**config.mk**
```make
export PLATFORM = ihp-sg13g2
export DESIGN_NAME = voice_scheduler
export DESIGN_NICKNAME = d
export VERILOG_FILES = /design/src/rtl/synth_pkg.sv /design/src/rtl/voice_regfile.sv /design/src/rtl/voice_scheduler.sv
export SDC_FILE = /design/constraint.sdc
export NUM_CORES = 1
export LEC_CHECK = 0
export ABC_AREA = 1
export BUFFER_PORTS_ARGS = -buffer_cell sg13g2_buf_4
export CAP_MARGIN = 30
export CORE_MARGIN = 20
export CORE_UTILIZATION = 53
export CTS_CLUSTER_DIAMETER = 200
export DETAILED_ROUTE_END_ITERATION = 16
export GPL_TIMING_DRIVEN = 1
export PLACE_DENSITY = 0.8
export SYNTH_ARGS = -nofsm -noshare
export SYNTH_HDL_FRONTEND = slang
export SYNTH_HIERARCHICAL = 1
export SYNTH_SLANG_ARGS = --single-unit
```
**constraint.sdc**
```tcl
create_clock -name clk -period 2.22 [get_ports clk]
set_input_delay 0.111 -clock clk [delete_from_list [all_inputs] [get_ports clk]]
set_output_delay 0.111 -clock clk [all_outputs]
set_load 0.05 [all_outputs]
```
**src/rtl/synth_pkg.sv**
```systemverilog
// Shared definitions for the voice scheduler: register word field positions,
// accumulator guard width and the sequencing FSM states.
package synth_pkg;

    localparam int CFG_BIT   = 31;
    localparam int TUNING_HI = 30;
    localparam int TUNING_LO = 24;
    localparam int ATTACK_HI = 23;
    localparam int ATTACK_LO = 16;
    localparam int DECAY_HI  = 15;
    localparam int DECAY_LO  = 8;
    localparam int NOTE_HI   = 7;
    localparam int NOTE_LO   = 1;
    localparam int GATE_BIT  = 0;

    localparam int ACC_GUARD = 4;

    typedef enum logic [1:0] {
        ST_IDLE  = 2'd0,
        ST_ISSUE = 2'd1,
        ST_WAIT  = 2'd2,
        ST_DONE  = 2'd3
    } state_t;

endpackage

```
**src/rtl/voice_regfile.sv**
```systemverilog
// Per-slot instrument register file: 16 words, cfg-masked CPU writes, a registered
// CPU read port and a combinational read port for the scheduler.
module voice_regfile
    import synth_pkg::*;
#(
    parameter int NUM_VOICES = 8
) (
    input  logic        clk,
    input  logic        rst,
    input  logic [3:0]  cpu_addr_i,
    input  logic [31:0] cpu_wdata_i,
    input  logic        cpu_wen_i,
    input  logic        cpu_ren_i,
    output logic [31:0] cpu_rdata_o,
    input  logic [3:0]  sch_addr_i,
    output logic [30:0] sch_rdata_o
);
    localparam logic [4:0] NV5 = 5'(NUM_VOICES);

    logic [31:0] mem_q [16];
    logic [31:0] rdata_q;
    logic [31:0] wr_word;
    logic        addr_ok;

    assign addr_ok = ({1'b0, cpu_addr_i} < NV5);

    // A cfg=0 write touches only note/gate; the stored cfg bit still follows the write.
    always_comb begin
        wr_word = cpu_wdata_i;
        if (!cpu_wdata_i[CFG_BIT]) begin
            wr_word = {cpu_wdata_i[CFG_BIT],
                       mem_q[cpu_addr_i][TUNING_HI:DECAY_LO],
                       cpu_wdata_i[NOTE_HI:GATE_BIT]};
        end
    end

    always_ff @(posedge clk) begin
        if (rst) begin
            for (int i = 0; i < 16; i++) begin
                mem_q[i] <= '0;
            end
            rdata_q <= '0;
        end else begin
            if (cpu_wen_i && addr_ok) begin
                mem_q[cpu_addr_i] <= wr_word;
            end
            if (cpu_ren_i) begin
                rdata_q <= addr_ok ? mem_q[cpu_addr_i] : '0;
            end
        end
    end

    assign cpu_rdata_o = rdata_q;
    assign sch_rdata_o = mem_q[sch_addr_i][TUNING_HI:GATE_BIT];

endmodule

```
**src/rtl/voice_scheduler.sv**
```systemverilog
// Sample-tick sequencer: issues each slot's parameters to the shared voice engine,
// accumulates the returned samples and emits one saturated mix word per tick.
module voice_scheduler
    import synth_pkg::*;
#(
    parameter int NUM_VOICES = 8,
    parameter int BITDEPTH   = 14,
    parameter int TIMEOUT    = 64
) (
    input  logic                       clk,
    input  logic                       rst,
    input  logic [3:0]                 addr,
    input  logic [31:0]                data_in,
    input  logic                       wen,
    input  logic                       ren,
    output logic                       ready,
    output logic [31:0]                data_out,
    input  logic                       sample_tick,
    output logic [3:0]                 v_index,
    output logic [6:0]                 v_note,
    output logic [6:0]                 v_tuning,
    output logic [7:0]                 v_attack,
    output logic [7:0]                 v_decay,
    output logic                       v_gate,
    output logic                       v_start,
    input  logic signed [BITDEPTH-1:0] v_sample,
    input  logic                       v_valid,
    output logic signed [BITDEPTH-1:0] mix_out,
    output logic                       mix_valid,
    output logic                       overrun,
    output logic                       timeout,
    output state_t                     dbg_state
);
    localparam int ACC_W  = BITDEPTH + ACC_GUARD;
    localparam int WCNT_W = $clog2(TIMEOUT + 1);
    localparam logic [3:0]              LAST_IDX  = 4'(NUM_VOICES - 1);
    localparam logic [WCNT_W-1:0]       WAIT_LAST = WCNT_W'(TIMEOUT - 1);
    localparam logic signed [ACC_W-1:0] SAT_MAX   = ACC_W'((2 ** (BITDEPTH - 1)) - 1);
    localparam logic signed [ACC_W-1:0] SAT_MIN   = ~SAT_MAX;

    state_t                     state_q, state_d;
    logic [3:0]                 idx_q, idx_d;
    logic signed [ACC_W-1:0]    acc_q, acc_d;
    logic [WCNT_W-1:0]          wcnt_q, wcnt_d;
    logic                       timeout_hit, advance;
    logic signed [BITDEPTH-1:0] sat_mix;
    logic [30:0]                slot_word;

    logic                       ready_q, v_start_q, v_gate_q, mix_valid_q, overrun_q, timeout_q;
    logic [6:0]                 v_note_q, v_tuning_q;
    logic [7:0]                 v_attack_q, v_decay_q;
    logic signed [BITDEPTH-1:0] mix_out_q;

    voice_regfile #(.NUM_VOICES(NUM_VOICES)) u_regfile (
        .clk         (clk),
        .rst         (rst),
        .cpu_addr_i  (addr),
        .cpu_wdata_i (data_in),
        .cpu_wen_i   (wen),
        .cpu_ren_i   (ren),
        .cpu_rdata_o (data_out),
        .sch_addr_i  (idx_d),
        .sch_rdata_o (slot_word)
    );

    always_comb begin
        state_d     = state_q;
        idx_d       = idx_q;
        acc_d       = acc_q;
        wcnt_d      = wcnt_q;
        timeout_hit = 1'b0;
        advance     = 1'b0;
        case (state_q)
            ST_IDLE: begin
                if (sample_tick) begin
                    state_d = ST_ISSUE;
                    idx_d   = '0;
                    acc_d   = '0;
                    wcnt_d  = '0;
                end
            end
            ST_ISSUE: begin
                state_d = ST_WAIT;
                wcnt_d  = '0;
            end
            ST_WAIT: begin
                if (v_valid) begin
                    acc_d   = acc_q + {{ACC_GUARD{v_sample[BITDEPTH-1]}}, v_sample};
                    advance = 1'b1;
                end else if (wcnt_q == WAIT_LAST) begin
                    // Silent engine: the slot contributes nothing and the sweep moves on.
                    timeout_hit = 1'b1;
                    advance     = 1'b1;
                end else begin
                    wcnt_d = wcnt_q + WCNT_W'(1);
                end
                if (advance) begin
                    if (idx_q == LAST_IDX) begin
                        state_d = ST_DONE;
                    end else begin
                        idx_d   = idx_q + 4'd1;
                        state_d = ST_ISSUE;
                    end
                end
            end
            ST_DONE:  state_d = ST_IDLE;
            default:  state_d = ST_IDLE;
        endcase
    end

    always_comb begin
        if (acc_q > SAT_MAX)      sat_mix = SAT_MAX[BITDEPTH-1:0];
        else if (acc_q < SAT_MIN) sat_mix = SAT_MIN[BITDEPTH-1:0];
        else                      sat_mix = acc_q[BITDEPTH-1:0];
    end

    always_ff @(posedge clk) begin
        if (rst) begin
            state_q     <= ST_IDLE;
            idx_q       <= '0;
            acc_q       <= '0;
            wcnt_q      <= '0;
            ready_q     <= 1'b0;
            v_start_q   <= 1'b0;
            v_note_q    <= '0;
            v_tuning_q  <= '0;
            v_attack_q  <= '0;
            v_decay_q   <= '0;
            v_gate_q    <= 1'b0;
            mix_out_q   <= '0;
            mix_valid_q <= 1'b0;
            overrun_q   <= 1'b0;
            timeout_q   <= 1'b0;
        end else begin
            state_q     <= state_d;
            idx_q       <= idx_d;
            acc_q       <= acc_d;
            wcnt_q      <= wcnt_d;
            ready_q     <= wen | ren;
            // Parameters are captured on the way into ISSUE so they are stable while v_start is high.
            v_start_q   <= (state_d == ST_ISSUE);
            if (state_d == ST_ISSUE) begin
                v_tuning_q <= slot_word[TUNING_HI:TUNING_LO];
                v_attack_q <= slot_word[ATTACK_HI:ATTACK_LO];
                v_decay_q  <= slot_word[DECAY_HI:DECAY_LO];
                v_note_q   <= slot_word[NOTE_HI:NOTE_LO];
                v_gate_q   <= slot_word[GATE_BIT];
            end
            mix_valid_q <= (state_q == ST_DONE);
            if (state_q == ST_DONE) begin
                mix_out_q <= sat_mix;
            end
            if (sample_tick && (state_q != ST_IDLE)) begin
                overrun_q <= 1'b1;
            end
            if (timeout_hit) begin
                timeout_q <= 1'b1;
            end
        end
    end

    assign ready     = ready_q & (wen | ren);
    assign v_index   = idx_q;
    assign v_note    = v_note_q;
    assign v_tuning  = v_tuning_q;
    assign v_attack  = v_attack_q;
    assign v_decay   = v_decay_q;
    assign v_gate    = v_gate_q;
    assign v_start   = v_start_q;
    assign mix_out   = mix_out_q;
    assign mix_valid = mix_valid_q;
    assign overrun   = overrun_q;
    assign timeout   = timeout_q;
    assign dbg_state = state_q;

endmodule

```
# Word-level counts from Yosys, hierarchy flattened
# Memory sizes are Yosys's and may differ from the RTL's. A register that Yosys moved wholly into a read port is not among the register bits.
# Index checks and enable logic that the tools add are counted.
# Widths: inputs -> output; s select.
# word_totals
mem_count,1
ff_bits,82
output_inout_bits,88
in_bits,56
wordCells,71
mem_bits_rw,512
# classes
n_bitwise,2
magnitude_cmp,3
n_eq_ne,10
n_mux,32
reduce_logical,9
addsub,3
# memory_table
memory,words,word_bits,rd,rd_ports_with_merged_regs,write_ports,line_no,rtl
u_regfile.mem_q,16,32,2,1,16,voice_regfile.sv:20,logic [31:0] mem_q [16];
# ops
cell,n
$mux 32,3
$mux 18,2
$pmux 18 s2,1
$reduce_or 32->1,1
$mux 14,2
$mux 7,3
$pmux 7 s3,1
$add 18x18->18,1
$gt 18x14->1 const B,1
$lt 18x14->1 const B,1
$mux 4,4
$mux 1,11
$ne 2x2->1 const B,4
$pmux 2 s4,1
$pmux 4 s2,1
$add 7x1->7 const B,1
$eq 7x6->1 const B,1
$mux 2,3
$add 4x1->4 const B,1
$eq 2x1->1 const B,2
$eq 2x2->1 const B,2
$eq 4x3->1 const B,1
$lt 4x4->1 const B,1
$reduce_and 4->1,1
other kinds (7),9

# Logic depth before layout (Yosys ltp)
# Gate-level depths: netlist (run 1).
# depth
ltp_word,7
depth_mapped,26
mapped_depth_nobuf,24

# Modules after synthesis
# The synthesis (run 1) kept the hierarchy.
# modules_own_cells
mod,cells_each,n_inst,area_per_inst_um2
voice_regfile,2300,1,33664.3
voice_scheduler,542,1,7852.7

# Least setup slack after synthesis (run 1)
# No wires, ideal clock.
# synth_path
path_kind,reg-to-reg
start,register wcnt_q[0]
end,register v_note_q[0] (netlist: v_note[0]) (read register of u_regfile.mem_q)
stages_incl_launch_ff,26
required_time_ns,2.097
slack_ns,0.095
synth_period_minus_slack_ns,2.125
t_arrival_ns,2.002
setup_ns,0.123
cell_sequence,dfrbpq_1 > nand2_1 > nor2b_1 > nand2_1 > inv_1 > nand2_1 > nor2_1 > nand2_1 > inv_1 > nor2_1 > nor2_1 > inv_1 > nor2_1 > inv_1 > a21oi_1 > nand2_1 > nand2_1 > buf_1 > buf_4 > buf_2 > buf_4 > nand2b_1 > a22oi_1 > a21oi_1 > o21ai_1 > a21oi_1
# synth_lines
item,line_no,rtl
from (decl),voice_scheduler.sv:44,"logic [WCNT_W-1:0] wcnt_q, wcnt_d;"
from (signal assigned),voice_scheduler.sv:138,wcnt_q <= wcnt_d;
$eq 7x6->1,voice_scheduler.sv:90,end else if (wcnt_q == WAIT_LAST) begin
$mux 1,voice_scheduler.sv:90,
$mux 1,voice_scheduler.sv:87,if (v_valid) begin
$mux 1,voice_scheduler.sv:73,case (state_q)
$mux 4,voice_scheduler.sv:97,if (advance) begin
$pmux 4 s2,voice_scheduler.sv:73,
named net idx_d[2],voice_scheduler.sv:42,"logic [3:0] idx_q, idx_d;"
to (decl),voice_scheduler.sv:50,"logic [6:0] v_note_q, v_tuning_q;"
# The timed path passes the listed nets, and every way through them passes these cells. The select of a mux whose other input is x is not followed.
# A chain may end at the register's enable or synchronous reset.

# Worst setup path after layout (run 1)
# Ends and elaborated chain as after synthesis.

==> results.cfg, run 1 <==
[setup_path]
crit_arrival_ns = 2.50
worstPathMaxFanout = 7
crit_family = simple AND/OR/NAND/NOR gates
worst-path-buf-inv = 8
slowest_stage = dfrbpq_2
crit_path_frequent_cell = nand2_2
reg2reg_slack_ns = -0.12
worstPathRequired_ns = 2.38
cp-start-kind = flop
cp_slowest_stage_delay_ns = 0.19
critPathCaptureType = flop
path_class = reg -> reg

[layout]
fin_util = 0.641
fillers = 3794
diodes = 0
drive_gt1_frac = 0.199
seqCellArea_um2 = 18100
stdcell_count = 3562
syn_to_final_growth_pct = 19.0
nets = 3617
multi_input_comb_area_um2 = 18300

[global_routing]
grt_pass1_wl_um = 155000
overflow = 0
track_usage = 0.129
grt_max_degree = 9
grt_pass1_vias = 21000
antenna_found_initial = 0

[timing]
clock_skew_ns = 0.00595
max_slew.worst_pin.slew_ns = 0.421
timing.hold.ws_ns = 0.0498
final-setup-viol-count = 27
max_slew_margin = 0.832
drv_fanout = 0
hold_viol = 0
period_minus_slack_ns = 2.34
finalMaxSlewViolations = 0
min_period_over_period = 1.05
fmax_mhz = 428
rsz0062_at_grt = yes
setup_slack_ns = -0.118

[clock_tree]
htreeDepth = 3
cts_root_buffer = buf_16
cts_num_sinks = 369
cts_buffer_depth = 3
clk_pin_slew_worst_paths_ns = 0.03
cts_inserted_buffers = 56
cts_tree = built
clk_latency_ns = 0.29

[yosys]
yosys_warnings = 4
synthTopCellsByArea = dfrbpq_1 44%, nand2_1 7.6%, nand2_2 6.1%
ys.flop_type = dfrbpq_1
synth_common_cells = 436 x nand2_1, 369 x dfrbpq_1, 278 x nand3_1, 269 x o21ai_1, 255 x a21oi_1
ys_ff_latch = 369
syn_avg_cell_area_um2 = 14.6
synth_top_area_frac = 0.435
synth.most_common_cell = nand2_1
seq_area_frac_synth = 0.435
yosysUniqueCellTypes = 36
synthesis.instances = 2842
syn_area_um2 = 41500
yosys.area.top_type = dfrbpq_1

[detailed_routing]
wl_metal2_um = 50900
vias = 22200
wl_metal3_um = 42800
avgRoutedWirePerCell_um = 29.6
avgViaCountPerCell = 6.25
final_antenna_net_count = 0
dr.pass1.iters = 5
wl_um = 105000
drt_iter0_drc = 1892
wl_metal4_um = 11500
top_layer = Metal5
route.detailed.drc = 0

[die]
die_h_um = 320
num_tap_cells = 0
placementRows = 73
core_um2 = 77100
die_x_um = 320
pin_count = 144
fp.dieArea_um2 = 102000
start_util = 0.539

[run_status]
status = finished, violations left
violations = setup timing

[hold_path]
hold_class = in -> reg

[pwr]
peakVddDrop_uv = 10400
p_leak_uw = 2.08
power_density_nw_per_um2 = 331
finalPower_uw = 16400

[placement]
hpwl_um = 77300
gp_congestion = 0.509
portBuffers = 143
place_ws_ns = -0.158
place_inst = 3426

[flow_run]
drv_cap = 0
stage by stage:
step	setup TNS [ns]	instance area (µm²)
after floorplan	0	44200
after global placement	-1.66	44900
after detailed placement	-3.09	44900
after CTS	0	48100
after global routing	-5.65	49400
final	-1.40	49400
layer usage:
layer | vias up | track usage
Metal1 | 10600 | -
Metal2 | 10100 | 0.324
Metal3 | 1558 | 0.193
Metal4 | 36 | 0.0166
Metal5 | - | 0
worst register-to-register path, stage delays in order (launching register included):
cell and delay, ns:
dfrbpq_2 0.19, nand2_2 0.08, nor2b_2 0.08, nand2_2 0.07, inv_2 0.04, nand2_2 0.05, nor2_2 0.08, nand2_2 0.07
inv_2 0.04, nor2_2 0.04, nor2_2 0.08, inv_2 0.05, nor2_2 0.09, nand3_1 0.10, nand2_2 0.05, buf_1 0.08
nand2_2 0.10, buf_8 0.13, buf_2 0.09, buf_8 0.09, buf_8 0.09, nor2_1 0.07, o21ai_1 0.10, o21ai_1 0.14
a21oi_1 0.07, o21ai_1 0.10, a21oi_1 0.04
power by group:
part,internal [µW],switching [µW],total (µW)
combinational,354,855,1210
clock,3800,2060,5870
sequential,9200,80.2,9280
total,13400,3000,16400
path summary, 6_finish.rpt:
kind | startpoint | end | depth (start not counted)
worst max-delay path | wcnt_q[0] | v_note[0] | 26
worst min-delay path | wen | ready_q | 3
worst max register to register | wcnt_q[0] | v_note[0] | 26
worst min register to register | v_note[4] | v_note[4] | 2
flip-flops by register name, summed over array words and instances, names as in the netlist, 8 cells and up:
signal and count:
u_regfile/mem_q 256, u_regfile/cpu_rdata_o 32, acc_q 18, mix_out 14, v_attack 8, v_decay 8
cell type report:
cell class | count | area share
multi-input combinational | 2010 | 0.369
sequential | 369 | 0.366
clock buffer | 58 | 0.0532
clock inverter | 1 | 0.000110
inverter | 229 | 0.0276
timing repair buffer | 526 | 0.130
tie | 369 | 0.0542
timing repair:
item | in CTS | in global routing
setup buffers | 72 | 25
pin swaps | 4 | 73
hold buffers | 1 | 0
gates resized for setup | 13 | 158
endpoints found under the setup margin | 31 | 35
hold endpoints to repair | 1 | 0
placed cells by master (no fill, tap or decap), drive strengths merged:
cell type and count:
nand2 668, buf 583, tiehi 369, dfrbpq 369, nand3 278, o21ai 269, a21oi 256, nor2 248
inv 230, nor2b 86, nand2b 55, a22oi 51, nor3 34, and2 26, and3 12, xor2 7
nand3b 7, or2 5, nand4 4, a21o 2, xnor2 1, dlygate4sd3 1, mux2 1
cell families (layout without fill, tap and decap cells):
| kind of cell | after synthesis | count (layout) | synth area share |
|---|---|---|---|
| flip-flops | 369 | 369 | 0.435 |
| AND/OR/NAND/NOR | 1423 | 1423 | 0.299 |
| multiplexers | 1 | 1 | 0.000437 |
| XOR/XNOR | 8 | 8 | 0.00280 |
| other | 2 | 369 | 0.000350 |
| buffers and inverters | 461 | 814 | 0.133 |
| AO/OA/AOI/OAI | 578 | 578 | 0.129 |
Note: power is estimated with default switching activity, not from simulation.
==> inputs of run 2 (changes only) <==
--- a/config.mk
+++ b/config.mk
@@ -7,13 +7,13 @@
 export LEC_CHECK = 0
 export ABC_AREA = 1
 export BUFFER_PORTS_ARGS = -buffer_cell sg13g2_buf_4
-export CAP_MARGIN = 30
+export CAP_MARGIN = 20
 export CORE_MARGIN = 20
-export CORE_UTILIZATION = 53
+export CORE_UTILIZATION = 54
 export CTS_CLUSTER_DIAMETER = 200
 export DETAILED_ROUTE_END_ITERATION = 16
 export GPL_TIMING_DRIVEN = 1
-export PLACE_DENSITY = 0.8
+export PLACE_DENSITY = 0.78
 export SYNTH_ARGS = -nofsm -noshare
 export SYNTH_HDL_FRONTEND = slang
 export SYNTH_HIERARCHICAL = 1
==> constraint.sdc (replaced) <==
create_clock -name clk -period 2.9 [get_ports clk]
set_input_delay 0.145 -clock clk [delete_from_list [all_inputs] [get_ports clk]]
set_output_delay 0.145 -clock clk [all_outputs]
set_load 0.05 [all_outputs]
==> results.cfg, run 2 (synthesized netlist as in run 1, its figures left out) <==
[hold_path]
hold_class = in -> reg
hold_depth = 3

[detailed_routing]
wl_um = 98000
route.detailed.drc = 0
avgRoutedWirePerCell_um = 28.5
avgViaCountPerCell = 6.08
drt_iter0_drc = 1398
dr.pass1.iters = 5
vias = 20900
final_antenna_net_count = 0

[setup_path]
r2r_cells = 23
crit_arrival_ns = 2.89
worstPathMaxFanout = 8
critPathCaptureType = flop
worstPathRequired_ns = 3.12
cp-start-kind = flop
path_class = reg -> reg

[timing]
finalMaxSlewViolations = 0
final-setup-viol-count = 0
max_slew.worst_pin.slew_ns = 0.456
fmax_mhz = 374
period_minus_slack_ns = 2.68
min_period_over_period = 0.923
hold_viol = 0
timing.hold.ws_ns = 0.0413
tns_ns = 0
setup_slack_ns = 0.223
drv_fanout = 0
clock_skew_ns = 0.0118
max_slew_margin = 0.818

[layout]
drive_gt1_frac = 0.164
syn_to_final_growth_pct = 12.1
largest_register = u_regfile/mem_q
layout_commonest_cell = nand2_1
largest_reg_flops = 256
nets = 3490
layout_common_cells = 435 x nand2_1, 369 x dfrbpq_1, 369 x tiehi
diodes = 0

[clock_tree]
cts_root_buffer = buf_8
postCtsSetupBuffers = 0
clk_pin_slew_worst_paths_ns = 0.03
cts_num_sinks = 369
cts_buffer_depth = 3
cts_inserted_buffers = 56
htreeDepth = 3
clk_latency_ns = 0.35
cts_tree = built

[global_routing]
grt_pass1_vias = 20400
grt_pass1_wl_um = 148000
grt_max_degree = 9
antenna_found_initial = 0
track_usage = 0.124
overflow = 0

[placement]
hpwl_um = 75000
portBuffers = 143
gp_congestion = 0.520
place_ws_ns = 0.101

[die]
fp.dieArea_um2 = 101000
die_h_um = 317
core_um2 = 75400
placementRows = 72
start_util = 0.551
pin_count = 144
die_x_um = 317
num_tap_cells = 0

[pwr]
p_leak_uw = 2.06
power_density_nw_per_um2 = 261
peakVddDrop_uv = 10500

[run_status]
status = finished clean

[flow_run]
drv_cap = 0
## run 2: changes by cell type in the layout (fill, tap and decap cells not counted), sizes merged
cell	delta
buf	-129
dlygate4sd3	+2
## run 2: critical path: stages (launching register included)
cell and delay [ns]:
dfrbpq_1 0.19, nand2_1 0.11, nor2b_2 0.08, nand2_1 0.07, inv_1 0.05, nand2_1 0.08
nor2_1 0.10, nand2_1 0.08, inv_1 0.06, nor2_1 0.08, nor2_2 0.10, a21oi_1 0.09
o21ai_1 0.08, nand2_2 0.25, buf_1 0.18, buf_1 0.21, buf_1 0.18, a21oi_1 0.09
o21ai_1 0.06, nand3_1 0.05, nand2_1 0.06, a21oi_1 0.11, o21ai_1 0.11, a21oi_1 0.08
## run 2: worst paths after layout
| check | startpoint | end | slack, ns |
|---|---|---|---|
| hold reg to reg | wcnt_q[6] | wcnt_q[6] | 0.29 |
| setup reg to reg | wcnt_q[0] | v_decay[6] | 0.22 |
| setup / recovery | wcnt_q[0] | v_decay[6] | 0.22 |
| hold / removal | wen | ready_q | 0.04 |
## run 2: layer usage
| metal | GRT usage | wire (µm) | part of all wire | up-vias |
|---|---|---|---|---|
| Metal1 | - | - | - | 10300 |
| Metal2 | 0.306 | 48900 | 0.50 | 9495 |
| Metal3 | 0.194 | 41900 | 0.43 | 1033 |
| Metal4 | 0.00625 | 6980 | 0.071 | 26 |
| Metal5 | 0 | 208 | 0.0021 | - |
## run 2: power breakdown
part	switching, µW	total, µW	internal (µW)
Combinational	632	879	246
Sequential	58.2	7100	7040
Clock	1510	4180	2670
## run 2: cell type report
cell class	count	area [µm²]
tie cells	369	2680
flip-flops and latches	369	18100
multi-input cells	2010	17900
inverters	229	1340
repair buffers	399	4080
clock buffers	58	2430
clock inverters	1	5.44
fillers	4010	28800
## run 2: repair_timing
item,4_1_cts,5_1_grt
gates resized for setup,0,12
hold buffers,3,0
endpoints found under the hold margin,4,0
setup endpoints to repair,0,30
## run 2: metrics by stage
step	total power (µW)	cells	utilization	cell area (µm²)
global route	12400	3435	0.618	46500
detailed placement	8010	3373	0.584	44000
finish	12200	3435	0.618	46500
global placement	7990	3373	0.584	44000
CTS	12100	3435	0.617	46500
floorplan	7830	3209	-	44200
==> inputs of run 3 (changes only) <==
==> constraint.sdc (replaced) <==
create_clock -name clk -period 2.9 [get_ports clk]
set_input_delay 0.29 -clock clk [delete_from_list [all_inputs] [get_ports clk]]
set_output_delay 0.29 -clock clk [all_outputs]
set_load 0.05 [all_outputs]
==> results.cfg, run 3 (synthesized netlist as in run 1, its figures left out) <==
[run_status]
status = finished clean

[layout]
nets = 3489
postLayoutCellArea_um2 = 46500
drive_gt1_frac = 0.165
largest_register = u_regfile/mem_q
largest_reg_flops = 256
diodes = 0
multi_input_comb_area_um2 = 17900
seqCellArea_um2 = 18100
layout_commonest_cell = nand2_1
stdcell_count = 3434
layout_common_cells = 435 x nand2_1, 369 x dfrbpq_1, 369 x tiehi
syn_to_final_growth_pct = 12.0
fillers = 4029

[detailed_routing]
wl_um = 97300
wl_metal4_um = 8100
vias = 20800
route.detailed.drc = 0
drt_iter0_drc = 1478
final_antenna_net_count = 0
dr.pass1.iters = 4
avgViaCountPerCell = 6.05
avgRoutedWirePerCell_um = 28.3
wl_metal2_um = 47100
wl_metal3_um = 41900

[timing]
period_minus_slack_ns = 2.59
max_slew.worst_pin.slew_ns = 0.521
min_period_over_period = 0.892
final-setup-viol-count = 0
rsz0062_at_grt = no
tns_ns = 0
clock_skew_ns = 0.0116
hold_viol = 0
timing.hold.ws_ns = 0.135
max_slew_margin = 0.792
finalMaxSlewViolations = 0
drv_fanout = 0
fmax_mhz = 387

[die]
pin_count = 144
core_um2 = 75400
start_util = 0.551
fp.dieArea_um2 = 101000
die_x_um = 317
num_tap_cells = 0
die_h_um = 317
placementRows = 72

[flow_run]
drv_cap = 0

[hold_path]
hold_class = in -> reg

[clock_tree]
clk_pin_slew_worst_paths_ns = 0.03
clk_latency_ns = 0.34
cts_num_sinks = 369
cts_tree = built
cts_root_buffer = buf_8
htreeDepth = 3
cts_inserted_buffers = 56
cts_buffer_depth = 3
cts_hold_buf = 0

[pwr]
peakVddDrop_uv = 8060
p_leak_uw = 2.06
power_density_nw_per_um2 = 261

[setup_path]
worstPathRequired_ns = 3.11
reg2reg_slack_ns = 0.31
crit_arrival_ns = 2.80
critPathCaptureType = flop
path_class = reg -> reg
cp-start-kind = flop
worstPathMaxFanout = 8

[placement]
portBuffers = 143
gp_congestion = 0.541
place_inst = 3375
postPlaceCellArea_um2 = 44000
hpwl_um = 75000

[global_routing]
grt_max_degree = 9
overflow = 0
grt_pass1_vias = 20200
track_usage = 0.123
antenna_found_initial = 0
grt_pass1_wl_um = 146000
## run 3: changes by cell type in the layout (fill, tap and decap cells not counted)
cell | before | now
nor3_2 | 2 | 3
buf_2 | 28 | 32
buf_1 | 219 | 218
nor2_1 | 183 | 184
nor3_1 | 32 | 31
nor2_2 | 65 | 64
inv_2 | 13 | 14
buf_8 | 12 | 11
inv_1 | 209 | 208
dlygate4sd3_1 | 3 | 0
## run 3: where the power goes
part	internal, µW	switching [µW]
clock	2670	1500
combinational	244	629
sequential	7040	58.8
total	9950	2190
## run 3: repair_timing
item                                    CTS  global route
setup buffers                             0             0
endpoints found under the setup margin    0            30
resized for setup                         0            24
endpoints found under the hold margin     0             0
## run 3: cell type report
type                    instances  share of cell area
inverters                     229              0.0289
clock inverters                 1            0.000117
tie cells                     369              0.0576
multi-input cells            2010               0.386
flip-flops and latches        369               0.389
clock buffers                  58              0.0524
repair buffers                398              0.0868
## run 3: layer usage
layer	vias up	track usage	share of wire
Metal2	9395	0.297	0.48
Metal1	10300	-	-
Metal5	-	0.000571	0.0027
Metal3	1060	0.193	0.43
Metal4	19	0.0124	0.083
## run 3: through the flow
step	total power (µW)	utilization	setup WS, ns
finish	12100	0.617	0.314
global route	12400	0.617	0.0359
CTS	12100	0.616	0.0216
detailed placement	8010	0.584	0.0337
floorplan	7830	-	0.775
global placement	8000	0.584	0.171
## run 3: worst max-delay path, stage by stage, from the launching register on
cell and delay, ns:
dfrbpq_1 0.19, nand2_1 0.10, nor2b_2 0.07, nand2_1 0.07, inv_1 0.05, nand2_1 0.08, nor2_1 0.09, nand2_1 0.08
inv_1 0.05, nor2_1 0.07, nor2_1 0.11, inv_1 0.08, nor2_2 0.08, inv_1 0.06, a21oi_1 0.08, nand2_1 0.10
nand2_2 0.11, inv_2 0.06, buf_2 0.13, buf_2 0.14, buf_2 0.13, o21ai_1 0.15, nand3_1 0.11, nand2_1 0.05
a21oi_1 0.04, o21ai_1 0.11, a21oi_1 0.06
## run 3: worst paths after layout
kind	start	cells after the start	endpoint
worst max-delay path	wcnt_q[0]	26	v_attack[5]
worst max register to register	wcnt_q[0]	26	v_attack[5]
worst min register to register	wcnt_q[6]	2	wcnt_q[6]
worst min-delay path	rst	2	mix_out[5]
